$ cat src/rtl/iommu_pkg.sv
// Shared types and constants for the IOMMU hardware performance monitor.
package iommu_pkg;

  typedef struct packed {
    logic [14:0] eventid;
    logic        dmask;
    logic [19:0] pid_pscid;
    logic [23:0] did_gscid;
    logic        pv_pscv;
    logic        dv_gscv;
    logic        idt;
  } hpm_evt_cfg_t;

  localparam logic [2:0] HPM_F_PID         = 3'b001;
  localparam logic [2:0] HPM_F_DID         = 3'b010;
  localparam logic [2:0] HPM_F_DID_PID     = 3'b011;
  localparam logic [2:0] HPM_F_PSCID       = 3'b101;
  localparam logic [2:0] HPM_F_GSCID       = 3'b110;
  localparam logic [2:0] HPM_F_GSCID_PSCID = 3'b111;

  localparam logic [14:0] EVT_NONE = 15'd0;

  // Selects the bits strictly above the lowest zero of pat; an all-ones pattern selects nothing.
  function automatic logic [23:0] hpm_upper_mask(input logic [23:0] pat);
    return ~(pat ^ (pat + 24'd1));
  endfunction

endpackage

$ cat src/rtl/iommu_hpm_idmatch.sv
// Per-counter ID filter: decides whether the current ID tags satisfy one counter's filter config.
module iommu_hpm_idmatch
  import iommu_pkg::*;
(
  input  hpm_evt_cfg_t cfg,
  input  logic [23:0]  did,
  input  logic         did_v,
  input  logic [19:0]  pid,
  input  logic         pid_v,
  input  logic [19:0]  pscid,
  input  logic         pscid_v,
  input  logic [15:0]  gscid,
  input  logic         gscid_v,
  output logic         match
);

  logic [2:0]  mode;
  logic [23:0] did_mask;
  logic [23:0] gscid_mask;
  logic        did_ok;
  logic        pid_ok;
  logic        pscid_ok;
  logic        gscid_ok;
  logic        unused_eventid;

  assign unused_eventid = ^cfg.eventid;

  // Unknown tags count as matched, except a pid filter which needs a known pid.
  always_comb begin
    mode       = {cfg.idt, cfg.dv_gscv, cfg.pv_pscv};
    did_mask   = cfg.dmask ? hpm_upper_mask(cfg.did_gscid) : '1;
    gscid_mask = cfg.dmask ? hpm_upper_mask({8'hFF, cfg.did_gscid[15:0]}) : '1;
    did_ok     = !did_v || (((did ^ cfg.did_gscid) & did_mask) == '0);
    gscid_ok   = !gscid_v ||
                 ((({8'h00, gscid} ^ {8'h00, cfg.did_gscid[15:0]}) & gscid_mask) == '0);
    pid_ok     = pid_v && (pid == cfg.pid_pscid);
    pscid_ok   = !pscid_v || (pscid == cfg.pid_pscid);
    match      = 1'b1;
    case (mode)
      HPM_F_PID:         match = pid_ok;
      HPM_F_DID:         match = did_ok;
      HPM_F_DID_PID:     match = did_ok && pid_ok;
      HPM_F_PSCID:       match = pscid_ok;
      HPM_F_GSCID:       match = gscid_ok;
      HPM_F_GSCID_PSCID: match = gscid_ok && pscid_ok;
      default:           match = 1'b1;
    endcase
  end

endmodule

$ cat src/rtl/iommu_hpm_ext.sv
// IOMMU performance monitor: internal cycle/event counters, optional input filter stage,
// overflow flags and a level interrupt cleared by a write-1 pulse.
module iommu_hpm_ext
  import iommu_pkg::*;
#(
  parameter int N_IOHPMCTR   = 8,
  parameter int CTR_W        = 64,
  parameter int N_EVT        = 16,
  parameter int FILTER_STAGE = 1
) (
  input  logic                               clk_i,
  input  logic                               rst_ni,
  input  logic [N_EVT-1:0]                   evt_i,
  input  logic [23:0]                        did_i,
  input  logic                               did_v_i,
  input  logic [19:0]                        pid_i,
  input  logic                               pid_v_i,
  input  logic [19:0]                        pscid_i,
  input  logic                               pscid_v_i,
  input  logic [15:0]                        gscid_i,
  input  logic                               gscid_v_i,
  input  hpm_evt_cfg_t [N_IOHPMCTR-1:0]      evt_cfg_i,
  input  logic [N_IOHPMCTR:0]                countinh_i,
  input  logic [N_IOHPMCTR:0]                ctr_we_i,
  input  logic [CTR_W-1:0]                   ctr_wdata_i,
  input  logic [N_IOHPMCTR:0]                of_we_i,
  input  logic [N_IOHPMCTR:0]                of_wdata_i,
  input  logic                               ip_clr_i,
  output logic [N_IOHPMCTR:0][CTR_W-1:0]     ctr_o,
  output logic [N_IOHPMCTR:0]                of_o,
  output logic                               hpm_ip_o
);

  logic [N_EVT-1:0] evt_s;
  logic [23:0]      did_s;
  logic             did_v_s;
  logic [19:0]      pid_s;
  logic             pid_v_s;
  logic [19:0]      pscid_s;
  logic             pscid_v_s;
  logic [15:0]      gscid_s;
  logic             gscid_v_s;

  logic [CTR_W-2:0]                 cyc_q;
  logic [N_IOHPMCTR:1][CTR_W-1:0]   ctr_q;
  logic [N_IOHPMCTR:0]              of_q;
  logic                             ip_q;
  logic [N_IOHPMCTR:0]              inc;
  logic [N_IOHPMCTR:0]              wrap;
  logic                             ip_set;

  // Events and their tags travel together through the stage so filtering sees a consistent bundle.
  if (FILTER_STAGE != 0) begin : g_filter_reg
    always_ff @(posedge clk_i or negedge rst_ni) begin
      if (!rst_ni) begin
        evt_s     <= '0;
        did_s     <= '0;
        did_v_s   <= 1'b0;
        pid_s     <= '0;
        pid_v_s   <= 1'b0;
        pscid_s   <= '0;
        pscid_v_s <= 1'b0;
        gscid_s   <= '0;
        gscid_v_s <= 1'b0;
      end else begin
        evt_s     <= evt_i;
        did_s     <= did_i;
        did_v_s   <= did_v_i;
        pid_s     <= pid_i;
        pid_v_s   <= pid_v_i;
        pscid_s   <= pscid_i;
        pscid_v_s <= pscid_v_i;
        gscid_s   <= gscid_i;
        gscid_v_s <= gscid_v_i;
      end
    end
  end else begin : g_filter_comb
    assign evt_s     = evt_i;
    assign did_s     = did_i;
    assign did_v_s   = did_v_i;
    assign pid_s     = pid_i;
    assign pid_v_s   = pid_v_i;
    assign pscid_s   = pscid_i;
    assign pscid_v_s = pscid_v_i;
    assign gscid_s   = gscid_i;
    assign gscid_v_s = gscid_v_i;
  end

  assign inc[0] = ~countinh_i[0];

  for (genvar g = 1; g <= N_IOHPMCTR; g++) begin : g_ctr
    logic hit;
    logic match;

    iommu_hpm_idmatch u_idmatch (
      .cfg     (evt_cfg_i[g-1]),
      .did     (did_s),
      .did_v   (did_v_s),
      .pid     (pid_s),
      .pid_v   (pid_v_s),
      .pscid   (pscid_s),
      .pscid_v (pscid_v_s),
      .gscid   (gscid_s),
      .gscid_v (gscid_v_s),
      .match   (match)
    );

    // Event ids outside 1..N_EVT select nothing and never count.
    always_comb begin
      hit = 1'b0;
      for (int e = 0; e < N_EVT; e++) begin
        if (evt_cfg_i[g-1].eventid != EVT_NONE && evt_cfg_i[g-1].eventid == 15'(e + 1)) begin
          hit = evt_s[e];
        end
      end
    end

    assign inc[g] = hit & match & ~countinh_i[g];
  end

  // A software counter write swallows a same-cycle increment, so it can never wrap.
  always_comb begin
    wrap[0] = inc[0] & ~ctr_we_i[0] & (&cyc_q);
    for (int i = 1; i <= N_IOHPMCTR; i++) begin
      wrap[i] = inc[i] & ~ctr_we_i[i] & (&ctr_q[i]);
    end
    ip_set = |(wrap & ~of_we_i & ~of_q);
  end

  always_ff @(posedge clk_i or negedge rst_ni) begin
    if (!rst_ni) begin
      cyc_q <= '0;
      ctr_q <= '0;
      of_q  <= '0;
      ip_q  <= 1'b0;
    end else begin
      if (ctr_we_i[0]) begin
        cyc_q <= ctr_wdata_i[CTR_W-2:0];
      end else if (inc[0]) begin
        cyc_q <= cyc_q + (CTR_W-1)'(1'b1);
      end
      for (int i = 1; i <= N_IOHPMCTR; i++) begin
        if (ctr_we_i[i]) begin
          ctr_q[i] <= ctr_wdata_i;
        end else if (inc[i]) begin
          ctr_q[i] <= ctr_q[i] + CTR_W'(1'b1);
        end
      end
      for (int i = 0; i <= N_IOHPMCTR; i++) begin
        if (of_we_i[i]) begin
          of_q[i] <= of_wdata_i[i];
        end else if (wrap[i]) begin
          of_q[i] <= 1'b1;
        end
      end
      if (ip_set) begin
        ip_q <= 1'b1;
      end else if (ip_clr_i) begin
        ip_q <= 1'b0;
      end
    end
  end

  assign ctr_o    = {ctr_q, {1'b0, cyc_q}};
  assign of_o     = of_q;
  assign hpm_ip_o = ip_q;

endmodule

$ cat config.mk
export PLATFORM = ihp-sg13g2
export DESIGN_NAME = iommu_hpm_ext
export DESIGN_NICKNAME = d
export VERILOG_FILES = /design/src/rtl/iommu_pkg.sv /design/src/rtl/iommu_hpm_idmatch.sv /design/src/rtl/iommu_hpm_ext.sv
export SDC_FILE = /design/constraint.sdc
export NUM_CORES = 2
export LEC_CHECK = 0
export ABC_AREA = 0
export BUFFER_PORTS_ARGS = -buffer_cell sg13g2_buf_4
export CAP_MARGIN = 20
export CELL_PAD_IN_SITES_DETAIL_PLACEMENT = 0
export CELL_PAD_IN_SITES_GLOBAL_PLACEMENT = 1
export CORE_MARGIN = 20
export CORE_UTILIZATION = 38
export CTS_CLUSTER_SIZE = 4
export DETAILED_ROUTE_END_ITERATION = 7
export PLACE_DENSITY = 0.78
export REMOVE_ABC_BUFFERS = 1
export SYNTH_ARGS = -nofsm -noshare
export SYNTH_HDL_FRONTEND = slang
export SYNTH_SLANG_ARGS = --single-unit
$ cat constraint.sdc
create_clock -name clk_i -period 2.2 [get_ports clk_i]
set_input_delay 0.33 -clock clk_i [delete_from_list [all_inputs] [get_ports clk_i]]
set_output_delay 0.33 -clock clk_i [all_outputs]
set_load 0.03 [all_outputs]
==> results.toml <==
[detailed_routing]
drtPass1Iterations = 5
vias = 58975
ant_nets = 0
wl_per_cell_um = 42.6
routed_wl_um = 392000
drc = 0
viasPerCell = 6.41
drt_iter0_drc = 4652

[setup_path]
crit_arrival_ns = 2.94
timing.critical_path.from = "did_s[23]$_DFF_PN0_"
worst_r2r_endpoint = "ctr_o[139]$_DFFE_PN0P_"
critical_path_class = "flip-flop to flip-flop"
worstSetupEndpointType = "flip-flop"
r2r_start = "did_s[23]$_DFF_PN0_"
reg2reg_depth = 18
rrSetupSlack_ns = -0.45
cp_max_fo = 4
start_kind = "flip-flop"
required_ns = 2.50

[status]
violations = "max-fanout violations, negative setup slack"
status = "complete, but fails checks"

[synth]
synth_warnings = 1
ys_ff_latch = 685
synth_cells = 6653
synth_area_um2 = 95000
synth_cell_types = 35
syn-mean-instance-area_um2 = 14.3
ys_seq_area_share_pct = 35.3
synth_ff_type = "dfrbpq_1"
synth_top_area_cell = "dfrbpq_1"
synth.area.top_cells = "dfrbpq_1, xnor2_1, xor2_1"
synth_top_area_share_pct = 35.3
yosys-top-cells-count = "nand2_1, dfrbpq_1, buf_1"
yosysMostFrequentCell = "nand2_1"

[clocking]
cts-htree-levels = 5
clkSinkCount = 685
clk_latency_ns = 0.45
cts_buffers = 221
clock_path_buffers = 4
cts.clk_slew.worst_paths_ns = 0.02
cts-root-buf = "buf_16"
cts_tree = "built"

[timing]
hold_violations = 0
timing.setup.tns_ns = -109.21
layout_min_cycle_time_ns = 2.65
slew_headroom_pct = 75.2
grt_setup_unrepaired = "yes"
drv_fanout = 1
finalMaxSlewViolations = 0
worst_slew_pin_slew_ns = 0.622
setup_viol = 520
period_share_pct = 120
fmax_mhz = 378
worst_slack_ns = -0.447
clock_skew_ns = 0.0449

[power]
p_leak_nw = 7990
ir_worst_vdd_v = 0.0137
p_switching_mw = 11.1
powerDensity_nw_per_um2 = 342
internal_power_mw = 36.8
sw_frac_of_total_pct = 23.2
power_frac_seq_pct = 39.1
power_frac_comb_pct = 16.6
power_frac_clock_pct = 44.3

[finish]
final_cells = 9194
layout-drive-gt1-share_pct = 26.0
post-route-util_pct = 56.6
final_nets = 9888
regArea_um2 = 33600
design_area_um2 = 140000
syn_to_final_growth_pct = 47.2
fill_cells = 13169
multi_input_area_um2 = 53800

[placed_design]
dpl.hpwl_um = 324000
io_buffers = 1291
post-place-cells = 8631
place_area_um2 = 121000
gp_congestion = 0.670
dp_slack_ns = -0.760

[floorplan]
fp.dieH_um = 540
nWellTaps = 0
start_util_pct = 38.4
dieArea_um2 = 292000
io-pin-count = 1293
coreArea_um2 = 247000
die_w_um = 540
rows = 131

[hold_path]
hold_path_class = "input port to flip-flop"
hold_start = "of_wdata_i[6]"
min_to = "of_o[6]$_DFFE_PN0P_"
holdPathStages = 2

[grt]
grt_max_degree = 17
antenna_found_initial = 5
grt_usage_pct = 16.6
grt_pass1_wl_um = 532000
grt_pass1_vias = 57693
grt_overflow_total = 0

[flow_run]
drv_cap = 0
-- metal layers --
layer	GRT usage, %	part of all wire [%]	wire length [um]	vias up
Metal4	1.04	5.5	21500	125
Metal1	-	-	-	28005
Metal2	34.7	43	170000	28170
Metal5	0.369	0.84	3280	-
Metal3	30.6	50	197000	2675
-- per-stage QoR --
step / hold WS (ns) / total power [mW]
2_1_floorplan: 0.362 / 21.5
3_3_place_gp: 0.318 / 26.1
3_5_place_dp: 0.324 / 26.2
4_1_cts: 0.0119 / 47.6
5_1_grt: 0.0120 / 49.0
6_report: 0.122 / 47.9
-- power by group through the flow --
stage	Sequential [mW]	Combinational (mW)	Clock [mW]
detailed placement	18.8	7.40	0
global placement	18.8	7.30	0
floorplan	19.5	1.98	0
CTS	18.7	7.77	21.1
finish	18.8	7.95	21.2
global route	18.8	8.37	21.8
-- state kept, by name, summed over array words and instances, names as in the netlist --
signal     count
hpm_ip_o       1
pscid_s       20
evt_s         16
pscid_v_s      1
did_s         24
ctr_o        512
pid_v_s        1
cyc_q         63
did_v_s        1
gscid_v_s      1
of_o           9
gscid_s       16
pid_s         20
-- worst max-delay path, cell delays in order, from the launching register on --
cell and delay, ns:
dfrbpq_2 0.19, buf_8 0.09, buf_1 0.09, buf_8 0.09, buf_8 0.07, xnor2_1 0.13
nand3_1 0.16, a221oi_1 0.18, nand4_1 0.15, buf_2 0.12, nand2b_1 0.10, nor4_2 0.28
buf_4 0.20, or2_2 0.15, buf_2 0.12, buf_8 0.07, nand4_1 0.12, xor2_1 0.13
o21ai_1 0.09
-- layout by cell type, fill, tap and decap left out, drive strengths merged, types with 105 or more instances in the layout --
cell,Yosys,final
buf,926,3288
dfrbpq,685,685
nand4,263,263
nor4,272,272
xor2,453,453
nor2,221,221
xnor2,635,635
and2,110,110
dlygate4sd3,0,176
nand3,286,286
nor3,242,242
o21ai,614,614
a21oi,105,105
a22oi,130,130
inv,244,246
nand2,783,783
nor2b,115,115
-- area by class of cell --
cell class | count | area share, %
Tie cell | 1 | 0.00519
Multi-Input combinational cell | 4797 | 38.5
Timing Repair Buffer | 3231 | 29.0
Inverter | 244 | 0.952
Sequential cell | 685 | 24.0
Antenna cell | 1 | 0.00389
Clock inverter | 2 | 0.00908
Clock buffer | 233 | 7.55
-- how the worst max path moves through the flow --
stage                                   to  depth (start not counted)
finish              ctr_o[139]$_DFFE_PN0P_                         18
global route        ctr_o[455]$_DFFE_PN0P_                         15
CTS                 ctr_o[480]$_DFFE_PN0P_                         17
detailed placement  ctr_o[458]$_DFFE_PN0P_                         16
global placement    ctr_o[533]$_DFFE_PN0P_                         16
floorplan           ctr_o[126]$_DFFE_PN0P_                          9
-- cells by family after synthesis --
group | share of synthesized area, %
flip-flops | 35.3
AO/OA/AOI/OAI | 9.81
multiplexers | 1.93
AND/OR/NAND/NOR | 26.3
other | 0.00764
XOR/XNOR | 16.6
buffers and inverters | 10.0
-- repair_timing --
| item | CTS | global route |
|---|---|---|
| pin swaps | 185 | 192 |
| cloned | 0 | 0 |
| endpoints found under the hold margin | 229 | 2 |
| gates resized for setup | 316 | 224 |
| endpoints found under the setup margin | 529 | 544 |
| hold buffers | 174 | 2 |
| setup buffers | 90 | 74 |
(Power assumes the default switching activity.)
